--- src/rtl/sprite_coin_lane_if.sv ---
// rtl/sprite_coin_lane_if.sv - pixel/frame bus between video timing (master) and one coin lane (slave)
interface sprite_coin_lane_if;
  logic        i_v_sync;
  logic [15:0] i_x;
  logic [15:0] i_y;
  logic [15:0] i_penguin_x;
  logic        i_is_finished;
  logic        i_is_dead;
  logic [7:0]  o_red;
  logic [7:0]  o_green;
  logic [7:0]  o_blue;
  logic        o_sprite_hit;
  logic        o_scored;
  logic        o_missed;
  logic [7:0]  o_coin_cnt;

  modport master (
    output i_v_sync, i_x, i_y, i_penguin_x, i_is_finished, i_is_dead,
    input  o_red, o_green, o_blue, o_sprite_hit, o_scored, o_missed, o_coin_cnt
  );

  modport slave (
    input  i_v_sync, i_x, i_y, i_penguin_x, i_is_finished, i_is_dead,
    output o_red, o_green, o_blue, o_sprite_hit, o_scored, o_missed, o_coin_cnt
  );
endinterface

--- src/rtl/sprite_coin_lane.sv ---
// rtl/sprite_coin_lane.sv - falling coin sprite in one lane: spawn/fall/collect FSM and pixel renderer
// Optional collected-coin counter enabled by COIN_SCORE_CNT_EN.
module sprite_coin_lane #(
  parameter int LANE_X_CENTER = 640,
  parameter int LANE_OFFSET   = 0,
  parameter int PENGUIN_X     = 576,
  parameter int SPEED         = 1,
  parameter int Y_END         = 592,
  parameter int SCALE1_Y      = 300,
  parameter int SCALE2_Y      = 450,
  parameter int HIT_Y_MIN     = 540,
  parameter int HIT_Y_MAX     = 550,
  parameter int VIS_Y_MIN     = 144,
  parameter int SPAWN_DELAY   = 1000
) (
  input logic              i_clk,
  input logic              i_rst,
  sprite_coin_lane_if.slave bus
);

  localparam logic [15:0] LANE_C   = 16'(LANE_X_CENTER);
  localparam logic [15:0] OFFS_W   = 16'(LANE_OFFSET);
  localparam logic [15:0] PENG_W   = 16'(PENGUIN_X);
  localparam logic [15:0] SPEED_W  = 16'(SPEED);
  localparam logic [16:0] SPEED17  = 17'(SPEED);
  localparam logic [15:0] Y_END_W  = 16'(Y_END);
  localparam logic [16:0] Y_END17  = 17'(Y_END);
  localparam logic [15:0] SCALE1_W = 16'(SCALE1_Y);
  localparam logic [15:0] SCALE2_W = 16'(SCALE2_Y);
  localparam logic [15:0] HIT_MIN  = 16'(HIT_Y_MIN);
  localparam logic [15:0] HIT_MAX  = 16'(HIT_Y_MAX);
  localparam logic [15:0] VIS_MIN  = 16'(VIS_Y_MIN);
  localparam logic [15:0] SPAWN_W  = 16'(SPAWN_DELAY);

  // Coin artwork: yellow border ring around a pale fill disc, rows 5..26 populated.
  function automatic logic [2047:0] coin_art();
    logic [2047:0] art;
    int dr;
    int dc;
    int d2;
    art = '0;
    for (int r = 0; r < 32; r++) begin
      for (int c = 0; c < 32; c++) begin
        dr = 2 * r - 31;
        dc = 2 * c - 31;
        d2 = dr * dr + dc * dc;
        if (d2 <= 324)      art[(r * 32 + c) * 2 +: 2] = 2'd2;
        else if (d2 <= 484) art[(r * 32 + c) * 2 +: 2] = 2'd1;
      end
    end
    return art;
  endfunction

  localparam logic [2047:0] COIN_ART = coin_art();

  typedef enum logic [1:0] {
    WAIT      = 2'd0,
    FALL      = 2'd1,
    COLLECTED = 2'd2
  } state_t;

  state_t      state, state_next;
  logic [15:0] y, y_next;
  logic [15:0] delay, delay_next;
  logic        v_sync_q;
  logic        tick;
  logic        scored_next, missed_next;

  // The edge register keeps tracking while the game is paused so a held strobe never fires late.
  assign tick = bus.i_v_sync & ~v_sync_q & ~bus.i_is_finished & ~bus.i_is_dead;

  always_comb begin
    state_next  = state;
    y_next      = y;
    delay_next  = delay;
    scored_next = 1'b0;
    missed_next = 1'b0;
    if (tick) begin
      case (state)
        FALL: begin
          if (y > HIT_MIN && y < HIT_MAX && bus.i_penguin_x == PENG_W) begin
            state_next  = COLLECTED;
            scored_next = 1'b1;
          end else if ({1'b0, y} + SPEED17 >= Y_END17) begin
            state_next  = WAIT;
            y_next      = Y_END_W;
            missed_next = 1'b1;
          end else begin
            y_next = y + SPEED_W;
          end
        end
        WAIT, COLLECTED: begin
          if (delay + 16'd1 == SPAWN_W) begin
            state_next = FALL;
            y_next     = 16'd0;
            delay_next = 16'd0;
          end else begin
            delay_next = delay + 16'd1;
          end
        end
        default: state_next = WAIT;
      endcase
    end
  end

  logic [1:0]  sh;
  logic [15:0] sprite_x;
  logic [15:0] span;
  logic [15:0] off_x, off_y;
  logic [4:0]  col, row;
  logic [1:0]  pix;
  logic        in_box;
  logic [23:0] pal_rgb;

  always_comb begin
    if (y < SCALE1_W)      sh = 2'd0;
    else if (y < SCALE2_W) sh = 2'd1;
    else                   sh = 2'd2;
  end

  assign sprite_x = LANE_C - (16'd16 << sh) + (OFFS_W << sh);
  assign span     = 16'd32 << sh;
  assign in_box   = (bus.i_x >= sprite_x) && (bus.i_x < sprite_x + span) &&
                    (bus.i_y >= y) && (bus.i_y < y + span);
  assign off_x    = bus.i_x - sprite_x;
  assign off_y    = bus.i_y - y;
  assign col      = 5'(off_x >> sh);
  assign row      = 5'(off_y >> sh);
  assign pix      = COIN_ART[{row, col, 1'b0} +: 2];

  always_comb begin
    case (pix)
      2'd1:    pal_rgb = 24'hFFDB00;
      2'd2:    pal_rgb = 24'hFFF2A5;
      default: pal_rgb = 24'h000000;
    endcase
  end

  always_ff @(posedge i_clk) begin
    if (i_rst) begin
      state            <= WAIT;
      y                <= Y_END_W;
      delay            <= 16'd0;
      v_sync_q         <= 1'b0;
      bus.o_red        <= 8'd0;
      bus.o_green      <= 8'd0;
      bus.o_blue       <= 8'd0;
      bus.o_sprite_hit <= 1'b0;
      bus.o_scored     <= 1'b0;
      bus.o_missed     <= 1'b0;
    end else begin
      state        <= state_next;
      y            <= y_next;
      delay        <= delay_next;
      v_sync_q     <= bus.i_v_sync;
      bus.o_scored <= scored_next;
      bus.o_missed <= missed_next;
      if (state == FALL && in_box) begin
        bus.o_red   <= pal_rgb[23:16];
        bus.o_green <= pal_rgb[15:8];
        bus.o_blue  <= pal_rgb[7:0];
      end else begin
        bus.o_red   <= 8'd0;
        bus.o_green <= 8'd0;
        bus.o_blue  <= 8'd0;
      end
      bus.o_sprite_hit <= (state == FALL) && (y >= VIS_MIN) && (y < Y_END_W) &&
                          in_box && (pix != 2'd0);
    end
  end

`ifdef COIN_SCORE_CNT_EN
  logic [7:0] coin_cnt;

  always_ff @(posedge i_clk) begin
    if (i_rst) begin
      coin_cnt <= 8'd0;
    end else if (scored_next && coin_cnt != 8'hFF) begin
      coin_cnt <= coin_cnt + 8'd1;
    end
  end

  assign bus.o_coin_cnt = coin_cnt;
`else
  assign bus.o_coin_cnt = 8'd0;
`endif

endmodule

--- src/flat_wrapper.sv ---
// flat-port wrapper written by rule: the top's interface ports become plain ports
module sprite_coin_lane_flat 
#(
  parameter int LANE_X_CENTER = 640,
  parameter int LANE_OFFSET   = 0,
  parameter int PENGUIN_X     = 576,
  parameter int SPEED         = 1,
  parameter int Y_END         = 592,
  parameter int SCALE1_Y      = 300,
  parameter int SCALE2_Y      = 450,
  parameter int HIT_Y_MIN     = 540,
  parameter int HIT_Y_MAX     = 550,
  parameter int VIS_Y_MIN     = 144,
  parameter int SPAWN_DELAY   = 1000
)
  (i_clk, i_rst, bus_i_v_sync, bus_i_x, bus_i_y, bus_i_penguin_x, bus_i_is_finished, bus_i_is_dead, bus_o_red, bus_o_green, bus_o_blue, bus_o_sprite_hit, bus_o_scored, bus_o_missed, bus_o_coin_cnt);
  sprite_coin_lane_if bus_i ();
  input logic i_clk;
  input logic i_rst;
  input wire logic [$bits(bus_i.i_v_sync)-1:0] bus_i_v_sync;
  input wire logic [$bits(bus_i.i_x)-1:0] bus_i_x;
  input wire logic [$bits(bus_i.i_y)-1:0] bus_i_y;
  input wire logic [$bits(bus_i.i_penguin_x)-1:0] bus_i_penguin_x;
  input wire logic [$bits(bus_i.i_is_finished)-1:0] bus_i_is_finished;
  input wire logic [$bits(bus_i.i_is_dead)-1:0] bus_i_is_dead;
  output wire logic [$bits(bus_i.o_red)-1:0] bus_o_red;
  output wire logic [$bits(bus_i.o_green)-1:0] bus_o_green;
  output wire logic [$bits(bus_i.o_blue)-1:0] bus_o_blue;
  output wire logic [$bits(bus_i.o_sprite_hit)-1:0] bus_o_sprite_hit;
  output wire logic [$bits(bus_i.o_scored)-1:0] bus_o_scored;
  output wire logic [$bits(bus_i.o_missed)-1:0] bus_o_missed;
  output wire logic [$bits(bus_i.o_coin_cnt)-1:0] bus_o_coin_cnt;
  assign bus_i.i_v_sync = bus_i_v_sync;
  assign bus_i.i_x = bus_i_x;
  assign bus_i.i_y = bus_i_y;
  assign bus_i.i_penguin_x = bus_i_penguin_x;
  assign bus_i.i_is_finished = bus_i_is_finished;
  assign bus_i.i_is_dead = bus_i_is_dead;
  assign bus_o_red = bus_i.o_red;
  assign bus_o_green = bus_i.o_green;
  assign bus_o_blue = bus_i.o_blue;
  assign bus_o_sprite_hit = bus_i.o_sprite_hit;
  assign bus_o_scored = bus_i.o_scored;
  assign bus_o_missed = bus_i.o_missed;
  assign bus_o_coin_cnt = bus_i.o_coin_cnt;
  sprite_coin_lane #(.LANE_X_CENTER(LANE_X_CENTER), .LANE_OFFSET(LANE_OFFSET), .PENGUIN_X(PENGUIN_X), .SPEED(SPEED), .Y_END(Y_END), .SCALE1_Y(SCALE1_Y), .SCALE2_Y(SCALE2_Y), .HIT_Y_MIN(HIT_Y_MIN), .HIT_Y_MAX(HIT_Y_MAX), .VIS_Y_MIN(VIS_Y_MIN), .SPAWN_DELAY(SPAWN_DELAY)) u_core (.i_clk(i_clk), .i_rst(i_rst), .bus(bus_i));
endmodule
--- config.mk ---
export PLATFORM = ihp-sg13g2
export DESIGN_NAME = sprite_coin_lane_flat
export DESIGN_NICKNAME = d
export VERILOG_FILES = /design/src/rtl/sprite_coin_lane_if.sv /design/src/rtl/sprite_coin_lane.sv /design/src/flat_wrapper.sv
export SDC_FILE = /design/constraint.sdc
export NUM_CORES = 1
export LEC_CHECK = 0
export BUFFER_PORTS_ARGS = -buffer_cell sg13g2_buf_2
export CORE_MARGIN = 22
export CORE_UTILIZATION = 58
export CTS_CLUSTER_SIZE = 8
export DETAILED_ROUTE_END_ITERATION = 12
export PLACE_DENSITY = 0.83
export SLEW_MARGIN = 20
export SYNTH_ARGS = -nofsm -noshare
export SYNTH_HDL_FRONTEND = slang
export SYNTH_SLANG_ARGS = --single-unit
--- constraint.sdc ---
create_clock -name i_clk -period 2.39 [get_ports i_clk]
set_input_delay 0.3585 -clock i_clk [delete_from_list [all_inputs] [get_ports i_clk]]
set_output_delay 0.3585 -clock i_clk [all_outputs]
set_load 0.02 [all_outputs]
======== Yosys cells after proc, flatten, opt, wreduce, memory -nomap -nowiden ========
Cells that the tools add are included.
word-level totals
  register bits ........................... 62
  input port bits ......................... 53
  word-level logic and storage cells ...... 88
operators by class
  $add $sub $neg .......................... 9
  order comparisons ....................... 11
  equal/unequal tests ..................... 9
  shifts and indexed selects .............. 6
  multiplexer cells ....................... 14
  bitwise logic cells ..................... 9
  reductions and logical operators ........ 20
operators by type and width
  operator                      number
  $shiftx A2048 B12 Y2 const A  1
  $mux W16                      4
  $add A16 B16 Y16              3
  $pmux W24 S2                  1
  $add A16 B1 Y16 const B       2
  $eq A16 B10 Y1 const B        2
  $ge A16 B16 Y1                2
  $lt A16 B10 Y1 const B        2
  $lt A16 B16 Y1                2
  $lt A16 B9 Y1 const B         2
  $pmux W16 S2                  1
  $shr A16 B2 Y5                2
  $sub A16 B16 Y16              2
  $add A16 B1 Y17 const B       1
  $ge A17 B10 Y1 const B        1
  $ge A16 B8 Y1 const B         1
  $gt A16 B10 Y1 const B        1
  $shl A1 B2 Y16 const A        1
  $shl A5 B2 Y16 const A        1
  $shl A6 B2 Y16 const A        1
  $sub A10 B16 Y16 const A      1
  $logic_and A1 B1 Y1           10
  $mux W2                       5
  $not A1 Y1                    6
  other kinds (16)              23

======== Depth between registers and ports, before layout ========
Gate-level depths: netlist of the first run.
  depth after elaboration ................. 14
  depth in mapped cells ................... 16
  gate-level depth less buffers ........... 11

======== Least setup slack after synthesis of the first run ========
No wires, ideal clock.
  path kind ............................... register to register
  start point ............................. register u_core.y[2]
  end point ............................... register u_core.bus.o_sprite_hit (netlist name)
  arrival time ............................ 2.007 ns
  required time ........................... 2.255 ns
  setup slack ............................. 0.248 ns
  cell stages (with the launch flop) ...... 15
  path buffers ............................ 3
  period minus slack after synthesis ...... 2.142 ns
  path through ............................ dfrbpq_1 buf_16 nor4_2 a21o_2 buf_8 nand4_1 buf_4 a221oi_1 a22oi_1 nor4_2 a221oi_1 or4_1 nand3_1 a221oi_1 nor4_2
between the ends
  longest elaborated chain between the ends .. 13
  elaborated cells on any way between the ends .. 30
ends and longest elaborated chain
  element                                                 RTL line                 text
  from (decl)                                             sprite_coin_lane.sv:63   logic [15:0] y, y_next;
  from (signal assigned)                                  sprite_coin_lane.sv:153  y <= y_next;
  branches (longest 12 deep; another with $lt A16 B9 Y1)  --
  $logic_and A1 B1 Y1 (*)                                 sprite_coin_lane.sv:168  in_box && (pix != 2'd0);
Mark *: on every way between the ends.
A chain may end at the register's enable or synchronous reset.

======== Worst setup path in the final report of the first run ========
  start point ............................. register u_core.y[9]
  end point ............................... register u_core.bus.o_sprite_hit (netlist name)
between the ends
  longest elaborated chain between the ends .. 13
  elaborated cells on any way between the ends .. 30
ends and longest elaborated chain
  element                                                 RTL line
  branches (longest 12 deep; another with $lt A16 B9 Y1)  --
  $logic_and A1 B1 Y1 (*)                                 sprite_coin_lane.sv:168
Marked as above.

==> results.txt, run 1 <==
Leak: 275 nW
R2r endpoint: u_core.bus.o_sprite_hit
Int Pwr: 1.01 mW
Gpl congestion: 0.584
Slew headroom: 85.6%
Fin crit period: 2.35 ns
N_taps: 0
Critical Path Source: u_core.y[9]
Nets@finish: 800
Number of port buffers: 74
Row cnt: 29
Worst ir drop on vdd: 3.84 mV
Critical R2R Launch: u_core.y[9]
Worst Hold Class: input pin to register
Area grow syn2layout: 15.0%
CTS H-tree lvls: 3
Overall fraction of global-route tracks in use: 9.59%
Warnings, synthesis: 1
CTS Buffer Depth: 2
Worst path required time: 2.48 ns
Startpoint class of the critical path: register
Syn avg cell area: 12.1 sq um
Post-route DRC: 0
Non-Filler Instances: 750
Worst Clk Skew: 0.00810 ns
Largest net degree at the start of global routing: 9
Fillers: 656
Area of the multi-input gates: 4820 sq um
CTS tree: built
Dominant cells by area after synthesis: dfrbpq_1 (23%), o21ai_1 (7.6%), buf_1 (6.0%)
PwrDens: 151 nW/um^2
Sw Pwr: 0.277 mW
Grt ovf: 0
Post-route ant nets: 0
Via count: 4835
Share of cells above drive strength 1: 15.9%
Count leader, synth: o21ai_1
Clock power share: 23.0%
Reg area: 1710 sq um
Post-synthesis cell type count: 38
Fin crit share: 98.2%
Worst-Margin Slew: 0.362 ns
Global-route wire length before repair: 27500 um
Gate power share: 16.2%
Yosys reg bits: 35
Register area share after synthesis: 23.1%
Mapped cell area: 7430 sq um
Top post-synthesis cells by count: o21ai_1 (62), buf_1 (61), nand2_1 (54), nor2_1 (44), a21oi_1 (41)
Die footprint: 24700 sq um
Register share of total power: 60.8%
Clk root buf: buf_4
Drt total wl: 17800 um
RSZ-0062 raised after global routing: true
I/O pin total: 88
Fmax: 426 MHz
Crit path capture type: register
Worst-path clk slew: 0.04 ns
DP HPWL: 14600 um
Cells after DPL: 715
Fin Setup TNS: 0 ns
Slew Viols, Final: 0
Final instance area: 8540 sq um
Final setup fails: 0
Cell count after synthesis: 615
Clock Sinks: 35
R2R depth: 14
Pins over their fanout limit: 0
Cts hold-fix bufs: 0
Status: completed
Via-to-Cell Ratio: 6.45
Number of hold violations in the final report: 0
Die Y: 157 um
Placed inst area: 8170 sq um
Switching share of power: 21.5%
WL/cell: 23.7 um
End point of the critical path: u_core.bus.o_sprite_hit
DR iter-0 viols: 406
Yosys top cell area share: 23.1%
Largest area contributor in the netlist: dfrbpq_1
MaxCap Viol Count: 0
Core area: 12400 sq um
TritonRoute pass-1 iters: 5
Initial antenna violation count: 0
Initial core utilization: 60.1%
Vias in the first global route: 4520
Synth Flop Type: dfrbpq_1
Worst skew pair latency: 0.23 ns
Antenna Diode Count: 0
Worst setup path class: register to register
R2R Setup Slk: 0.04 ns
Die width: 157 um
WP data arrival: 2.44 ns
CTS buffer count: 9
Worst-path fanout max: 5
-- registers in the layout, indices dropped and copies added, names as in the netlist --
register,count
u_core.delay,16
u_core.y,10
u_core.bus.o_green,2
u_core.state,2
u_core.bus.o_missed,1
u_core.bus.o_red,1
u_core.bus.o_scored,1
u_core.bus.o_sprite_hit,1
u_core.v_sync_q,1
-- worst max-delay path, stage by stage (launching register included) --
cell	delay (ns)
dfrbpq_1	0.23
nor4_2	0.23
buf_2	0.14
a21oi_1	0.10
nor3_2	0.16
buf_1	0.13
a21oi_1	0.09
a221oi_1	0.20
mux2_1	0.21
a221oi_1	0.16
or4_1	0.12
nand3_1	0.10
a221oi_1	0.19
buf_2	0.13
nor4_2	0.04
-- area by class of cell --
class / instances / share of cell area, %
multi-input cells: 466 / 56.5
flip-flops and latches: 35 / 20.1
repair buffers: 160 / 15.8
tie cells: 48 / 4.08
inverters: 27 / 1.72
clock buffers: 9 / 1.53
clock inverters: 5 / 0.319
-- cells in the final DEF, fill, tap and decap left out, drive strengths merged, types with 25 or more instances in the layout --
cell type / count
a21oi: 45
dfrbpq: 35
tiehi: 35
a221oi: 25
buf: 169
nand2: 55
nor2: 44
inv: 32
nor4: 27
o21ai: 62
-- layer usage --
metal	global-route usage, %	routed length (um)
Metal4	0.739	1470
Metal2	24.2	8730
Metal3	14.7	7540
Metal5	0	11
-- per-stage QoR --
stage | power, mW | hold WS (ns) | utilization [%] | setup WS, ns
2_1_floorplan | 0.933 | 0.282 | - | 0.248
3_3_place_gp | 0.982 | 0.300 | 66.0 | 0.0835
3_5_place_dp | 0.989 | 0.300 | 66.0 | -0.0407
4_1_cts | 1.28 | 0.287 | 67.3 | 0.00149
5_1_grt | 1.35 | 0.298 | 69.0 | -0.0847
6_report | 1.29 | 0.294 | 69.0 | 0.0419
-- worst min path at each step --
stage,from,depth (start not counted),endpoint
global placement,u_core.state[1],2,u_core.state[1]
global route,bus_i_v_sync,3,u_core.v_sync_q
floorplan,u_core.state[1],2,u_core.state[1]
finish,bus_i_v_sync,3,u_core.v_sync_q
CTS,bus_i_v_sync,3,u_core.v_sync_q
detailed placement,u_core.state[1],2,u_core.state[1]
-- power groups by stage --
stage / clock [mW] / sequential, mW / combinational, mW
after floorplan: 0 / 0.795 / 0.138
after global placement: 0 / 0.795 / 0.187
after detailed placement: 0 / 0.796 / 0.193
after CTS: 0.302 / 0.785 / 0.194
after global routing: 0.332 / 0.784 / 0.229
final: 0.297 / 0.786 / 0.209
-- logic make-up after synthesis --
logic type	after synthesis	synth area share (%)
AOI/OAI and AO/OA	168	24.0
muxes	4	0.977
buffers and inverters	112	12.2
and+or+nand+nor	265	33.9
DFF	35	23.1
xor gates and xnor gates	29	5.67
other	2	0.195
-- repair_timing --
action,CTS,global route
endpoints found under the hold margin,0,0
setup buffers,0,21
endpoints found under the setup margin,0,12
resized for setup,0,11
(Power assumes the default switching activity.)
==> run 2: changes to the inputs <==
--- a/config.mk
+++ b/config.mk
@@ -5,12 +5,13 @@
 export SDC_FILE = /design/constraint.sdc
 export NUM_CORES = 1
 export LEC_CHECK = 0
-export BUFFER_PORTS_ARGS = -buffer_cell sg13g2_buf_2
 export CORE_MARGIN = 22
-export CORE_UTILIZATION = 58
+export CORE_UTILIZATION = 65
+export CTS_CLUSTER_DIAMETER = 150
 export CTS_CLUSTER_SIZE = 8
 export DETAILED_ROUTE_END_ITERATION = 12
-export PLACE_DENSITY = 0.83
+export DONT_BUFFER_PORTS = 1
+export PLACE_DENSITY = 0.82
 export SLEW_MARGIN = 20
 export SYNTH_ARGS = -nofsm -noshare
 export SYNTH_HDL_FRONTEND = slang
==> results.txt, run 2 (same netlist as run 1, synthesis figures left out) <==
Global-route wire length before repair: 25200 um (was 27500 um)
GR Layer Usage Metal4: 0.209% (was 0.739%)
Area of the multi-input gates: 4800 sq um (was 4820 sq um)
Via count: 4579 (was 4835)
Wire length on Metal3: 7060 um (was 7540 um)
Initial core utilization: 65.8% (was 60.1%)
Global route hottest layer: Metal2 (unchanged)
Clk root buf: buf_4 (unchanged)
MaxCap Viol Count: 0 (unchanged)
Metal2 Wirelength: 8000 um (was 8730 um)
Grt ovf: 0 (unchanged)
Die footprint: 22800 sq um (was 24700 sq um)
Worst-path clk slew: 0.05 ns (was 0.04 ns)
Commonest non-fill, non-tap cells in the layout: o21ai_1 (62), buf_1 (60), nand2_1 (53), nor2_1 (43), a21oi_1 (41) (was buf_2 (89), buf_1 (69), o21ai_1 (62), nand2_1 (52), nor2_1 (44))
Largest reg by FF count: u_core.delay (unchanged)
Final setup fails: 0 (unchanged)
Worst-Margin Slew: 0.420 ns (was 0.362 ns)
Number of port buffers: 0 (was 74)
Worst path required time: 2.49 ns (was 2.48 ns)
Share of cells above drive strength 1: 5.91% (was 15.9%)
Largest net degree at the start of global routing: 27 (was 9)
Worst Hold Class: input pin to register (unchanged)
Metal2 Track Usage GR: 24.9% (was 24.2%)
Fillers: 610 (was 656)
Startpoint class of the critical path: register (unchanged)
Clock Sinks: 35 (unchanged)
WL/cell: 24.9 um (was 23.7 um)
Metal3 GRT Util: 14.5% (was 14.7%)
Overall fraction of global-route tracks in use: 9.58% (was 9.59%)
I/O pin total: 88 (unchanged)
Drt total wl: 16400 um (was 17800 um)
Die Y: 151 um (was 157 um)
Gpl congestion: 0.553 (was 0.584)
Post-route ant nets: 0 (unchanged)
WP data arrival: 2.36 ns (was 2.44 ns)
DR WL Metal4: 1390 um (was 1470 um)
Fin crit period: 2.26 ns (was 2.35 ns)
Worst setup path class: register to register (unchanged)
Vias in the first global route: 4227 (was 4520)
Number of hold violations in the final report: 0 (unchanged)
DP HPWL: 13100 um (was 14600 um)
Antenna Diode Count: 0 (unchanged)
Initial antenna violation count: 0 (unchanged)
Largest registers: u_core.delay: 16 flops, u_core.y: 10 flops (unchanged)
Post-route DRC: 0 (unchanged)
Nets@finish: 710 (was 800)
Worst Clk Skew: 0.00771 ns (was 0.00810 ns)
Reg area: 1720 sq um (was 1710 sq um)
CTS H-tree lvls: 3 (unchanged)
R2R depth: 12 (was 14)
Core area: 11300 sq um (was 12400 sq um)
CTS buffer count: 9 (unchanged)
Area grow syn2layout: 3.88% (was 15.0%)
Worst ir drop on vdd: 3.29 mV (was 3.84 mV)
Leak: 249 nW (was 275 nW)
CTS Buffer Depth: 2 (unchanged)
Worst skew pair latency: 0.22 ns (was 0.23 ns)
Largest register FFs: 16 (unchanged)
DR iter-0 viols: 377 (was 406)
Slew Viols, Final: 0 (unchanged)
Row cnt: 28 (was 29)
PwrDens: 161 nW/um^2 (was 151 nW/um^2)
TritonRoute pass-1 iters: 5 (unchanged)
Pins over their fanout limit: 0 (unchanged)
CTS tree: built (unchanged)
N_taps: 0 (unchanged)
Via-to-Cell Ratio: 6.94 (was 6.45)
Slew headroom: 83.2% (was 85.6%)
Fmax: 443 MHz (was 426 MHz)
Most common cell after layout, fill and taps aside: o21ai_1 (was buf_2)
Worst-path fanout max: 6 (was 5)
Crit path capture type: register (unchanged)
Status: completed (unchanged)
Fin crit share: 94.5% (was 98.2%)
Hold path depth: 1 (was 3)
Hold slack: 0.187 ns (was 0.294 ns)
Die width: 151 um (was 157 um)
Power Total: 1.24 mW (was 1.29 mW)
## run 2: cell count changes in the layout (fill, tap and decap cells not counted), moves of 3 or more
| cell | change |
|---|---|
| dfrbpq_1 | -3 |
| buf_2 | -80 |
| dfrbpq_2 | +3 |
| buf_1 | -9 |
## run 2: where the power goes
part           total (mW)  switching, mW  internal [mW]
sequential          0.786       0.000750          0.785
clock               0.294          0.150          0.144
combinational       0.163          0.103         0.0600
## run 2: worst max-delay path, cell delays in order, from the launching register on
cell and delay [ns]:
dfrbpq_2 0.22, a21o_1 0.16, a221oi_1 0.14, buf_2 0.14
a22oi_1 0.18, buf_1 0.17, nand4_1 0.21, a221oi_1 0.24
nor2_1 0.09, a21o_1 0.11, or4_1 0.20, a221oi_1 0.20
nor4_2 0.07
## run 2: worst paths after layout
| path | from | endpoint | slack, ns |
|---|---|---|---|
| worst min register to register | u_core.state[1] | u_core.state[1] | 0.31 |
| worst min-delay path | i_rst | u_core.delay[0] | 0.19 |
| worst max register to register | u_core.y[3] | u_core.bus.o_sprite_hit | 0.13 |
| worst max-delay path | u_core.y[3] | u_core.bus.o_sprite_hit | 0.13 |
## run 2: area by class of cell
type / instances / share of cell area, %
clock inverters: 5 / 0.353
multi-input cells: 466 / 62.2
flip-flops and latches: 35 / 22.3
tie cells: 48 / 4.52
inverters: 27 / 1.90
repair buffers: 70 / 7.01
clock buffers: 9 / 1.69
## run 2: per-stage QoR
step / setup TNS [ns] / setup WS, ns / instances / area [sq um] / util (%)
finish: 0 / 0.131 / 660 / 7710 / 68.4
global route: -0.0502 / -0.0263 / 660 / 7710 / 68.4
CTS: 0 / 0.0120 / 643 / 7550 / 66.9
detailed placement: 0 / 0.0336 / 629 / 7390 / 65.5
global placement: 0 / 0.129 / 629 / 7390 / 65.5
floorplan: 0 / 0.248 / 661 / 7760 / -
## run 2: per-layer routing
layer	vias to the layer above	part of all wire (%)
Metal5	-	0.024
Metal4	4	8.5
Metal3	293	43
Metal2	2063	49
Metal1	2219	-
## run 2: what timing repair did
action / in CTS / in global routing
endpoints found under the setup margin: 0 / 4
resized for setup: 0 / 7
hold endpoints to repair: 0 / 0
setup buffers: 0 / 17
hold buffers: 0 / 0
==> run 3: changes to the inputs <==
--- a/config.mk
+++ b/config.mk
@@ -5,13 +5,14 @@
 export SDC_FILE = /design/constraint.sdc
 export NUM_CORES = 1
 export LEC_CHECK = 0
+export ABC_AREA = 1
+export BUFFER_PORTS_ARGS = -buffer_cell sg13g2_buf_2
 export CORE_MARGIN = 22
-export CORE_UTILIZATION = 65
+export CORE_UTILIZATION = 57
 export CTS_CLUSTER_DIAMETER = 150
 export CTS_CLUSTER_SIZE = 8
 export DETAILED_ROUTE_END_ITERATION = 12
-export DONT_BUFFER_PORTS = 1
-export PLACE_DENSITY = 0.82
+export PLACE_DENSITY = 0.83
 export SLEW_MARGIN = 20
 export SYNTH_ARGS = -nofsm -noshare
 export SYNTH_HDL_FRONTEND = slang
==> results.txt, run 3 <==
Core area: 10700 sq um (was 11300 sq um)
Number of hold violations in the final report: 0 (unchanged)
Row cnt: 27 (was 28)
Largest register FFs: 16 (unchanged)
N_taps: 0 (unchanged)
Leak: 229 nW (was 249 nW)
Cell count after synthesis: 592 (was 615)
Worst ir drop on vdd: 3.22 mV (was 3.29 mV)
Clock Sinks: 35 (unchanged)
Yosys reg bits: 35 (unchanged)
Warnings, synthesis: 1 (unchanged)
Cts hold-fix bufs: 0 (unchanged)
R2r endpoint: u_core.y[8] (was u_core.bus.o_sprite_hit)
Worst setup path class: register to register (unchanged)
Grt ovf: 0 (unchanged)
Status: completed (unchanged)
Post-route ant nets: 0 (unchanged)
Overall fraction of global-route tracks in use: 8.53% (was 9.58%)
R2R depth: 19 (was 12)
Post-route DRC: 0 (unchanged)
Count leader, synth: nand2_1 (was o21ai_1)
Drt total wl: 14300 um (was 16400 um)
Critical R2R Launch: u_core.delay[0] (was u_core.y[3])
TritonRoute pass-1 iters: 4 (was 5)
Final setup fails: 0 (unchanged)
Slew Viols, Final: 0 (unchanged)
Register area share after synthesis: 27.0% (was 23.1%)
Yosys top cell area share: 27.0% (was 23.1%)
Via count: 3882 (was 4579)
Largest net degree at the start of global routing: 9 (was 27)
Crit path capture type: register (unchanged)
PwrDens: 168 nW/um^2 (was 161 nW/um^2)
Clk root buf: buf_4 (unchanged)
Gpl congestion: 0.606 (was 0.553)
Nets@finish: 765 (was 710)
Hold path depth: 3 (was 1)
Worst-Margin Slew: 0.368 ns (was 0.420 ns)
Initial antenna violation count: 0 (unchanged)
Worst skew pair latency: 0.23 ns (was 0.22 ns)
CTS Buffer Depth: 2 (unchanged)
Initial core utilization: 59.2% (was 65.8%)
Pins over their fanout limit: 0 (unchanged)
Worst Clk Skew: 0.00381 ns (was 0.00771 ns)
Place WS: 0.0990 ns (was 0.0336 ns)
Largest reg by FF count: u_core.delay (unchanged)
Syn avg cell area: 10.7 sq um (was 12.1 sq um)
Die width: 150 um (was 151 um)
DP HPWL: 12200 um (was 13100 um)
Fin Setup TNS: 0 ns (unchanged)
WP data arrival: 2.36 ns (about the same)
Hold_sp: bus_i_v_sync (was i_rst)
Commonest non-fill, non-tap cells in the layout: nand2_1 (128), nor2_1 (96), buf_2 (75), inv_1 (73), nand3_1 (44) (was o21ai_1 (62), buf_1 (60), nand2_1 (53), nor2_1 (43), a21oi_1 (41))
WHS Endpoint: u_core.v_sync_q (was u_core.delay[0])
CTS tree: built (unchanged)
CTS buffer count: 9 (unchanged)
MaxCap Viol Count: 0 (unchanged)
Largest registers: u_core.delay: 16 flops, u_core.y: 10 flops (unchanged)
Largest area contributor in the netlist: dfrbpq_1 (unchanged)
Top post-synthesis cells by count: nand2_1 (130), nor2_1 (96), inv_1 (68), nand3_1 (44), buf_1 (36) (was o21ai_1 (62), buf_1 (61), nand2_1 (54), nor2_1 (44), a21oi_1 (41))
Non-Filler Instances: 715 (was 660)
Antenna Diode Count: 0 (unchanged)
Startpoint class of the critical path: register (unchanged)
Share of cells above drive strength 1: 14.5% (was 5.91%)
Fin crit share: 94.1% (was 94.5%)
DR iter-0 viols: 208 (was 377)
R2R Setup Slk: 0.14 ns (was 0.13 ns)
Worst-path fanout max: 7 (was 6)
Cells after DPL: 682 (was 629)
Vias in the first global route: 3777 (was 4227)
Slew headroom: 85.3% (was 83.2%)
Most common cell after layout, fill and taps aside: nand2_1 (was o21ai_1)
Die footprint: 22400 sq um (was 22800 sq um)
Dominant cells by area after synthesis: dfrbpq_1 (27%), nand2_1 (15%), nor2_1 (11%) (was dfrbpq_1 (23%), o21ai_1 (7.6%), buf_1 (6.0%))
PnR worst setup slack: 0.140 ns (was 0.131 ns)
Fmax: 444 MHz (was 443 MHz)
Worst-path clk slew: 0.04 ns (was 0.05 ns)
Synth Flop Type: dfrbpq_1 (unchanged)
Mapped cell area: 6350 sq um (was 7430 sq um)
Area grow syn2layout: 16.3% (was 3.88%)
Die Y: 150 um (was 151 um)
CTS H-tree lvls: 3 (unchanged)
Post-synthesis cell type count: 31 (was 38)
I/O pin total: 88 (unchanged)
Worst path required time: 2.50 ns (was 2.49 ns)
Via-to-Cell Ratio: 5.43 (was 6.94)
WL/cell: 20.1 um (was 24.9 um)
Fin crit period: 2.25 ns (was 2.26 ns)
Global-route wire length before repair: 22000 um (was 25200 um)
Number of port buffers: 74 (was 0)
Worst Hold Class: input pin to register (unchanged)
[run 3: worst max path at each step]
stage                         start                      end  slack [ns]
floorplan           u_core.delay[0]              u_core.y[2]        0.52
global placement        u_core.y[7]  u_core.bus.o_sprite_hit        0.24
detailed placement  u_core.delay[0]              u_core.y[8]         0.1
CTS                 u_core.delay[0]              u_core.y[3]        0.07
global route        u_core.delay[0]              u_core.y[8]       -0.06
finish              u_core.delay[0]              u_core.y[8]        0.14
[run 3: area by class of cell]
cell class                 count  area [sq um]
inverter                      68           370
clock buffer                   9           131
tie                           48           348
sequential                    35          1710
clock inverter                 5          27.2
timing repair buffer         108           927
multi-input combinational    442          3870
fill                         621          3340
[run 3: repair_timing]
item | CTS | global route
setup buffers | 0 | 19
gates resized for setup | 0 | 3
endpoints found under the setup margin | 0 | 11
[run 3: per-stage QoR]
| step | power, mW | hold WS [ns] | util [%] | area [sq um] |
|---|---|---|---|---|
| finish | 1.24 | 0.285 | 68.8 | 7380 |
| global route | 1.30 | 0.266 | 68.8 | 7380 |
| CTS | 1.24 | 0.277 | 67.4 | 7230 |
| detailed placement | 0.961 | 0.299 | 65.9 | 7070 |
| global placement | 0.957 | 0.297 | 65.9 | 7070 |
| floorplan | 0.911 | 0.283 | - | 6680 |
[run 3: cells by family (layout without fill, tap and decap cells)]
family,after synthesis,count (layout),synth area share [%]
xor+xnor,22,22,5.03
flops,35,35,27.0
simple gates,351,351,45.4
compound gates,69,69,10.4
other cells,2,48,0.229
buf+inv,113,190,12.0
[run 3: layer usage]
metal   routed length (um)  track usage [%]  vias up
Metal5                   0                0        -
Metal4                 464                0        0
Metal3                7030             14.8      106
Metal2                6840             19.9     1688
Metal1                   -                -     2088
[run 3: critical path, stage by stage, from the launching register on]
cell	delay, ns
dfrbpq_1	0.21
nand3_1	0.17
nor2b_2	0.09
nand3_1	0.16
nor3_2	0.15
nand2_2	0.08
nor2_2	0.08
nand2_2	0.08
nor2_2	0.09
nand3_1	0.12
buf_1	0.10
xnor2_1	0.09
inv_1	0.05
nand3_1	0.12
nand2_2	0.06
nand2_2	0.10
buf_1	0.10
o21ai_1	0.11
buf_2	0.14
nor2_1	0.05
[run 3: power by group]
group	switching [mW]	internal [mW]
Clock	0.139	0.144
Combinational	0.102	0.0630
Sequential	0.00285	0.790
Total	0.243	0.997
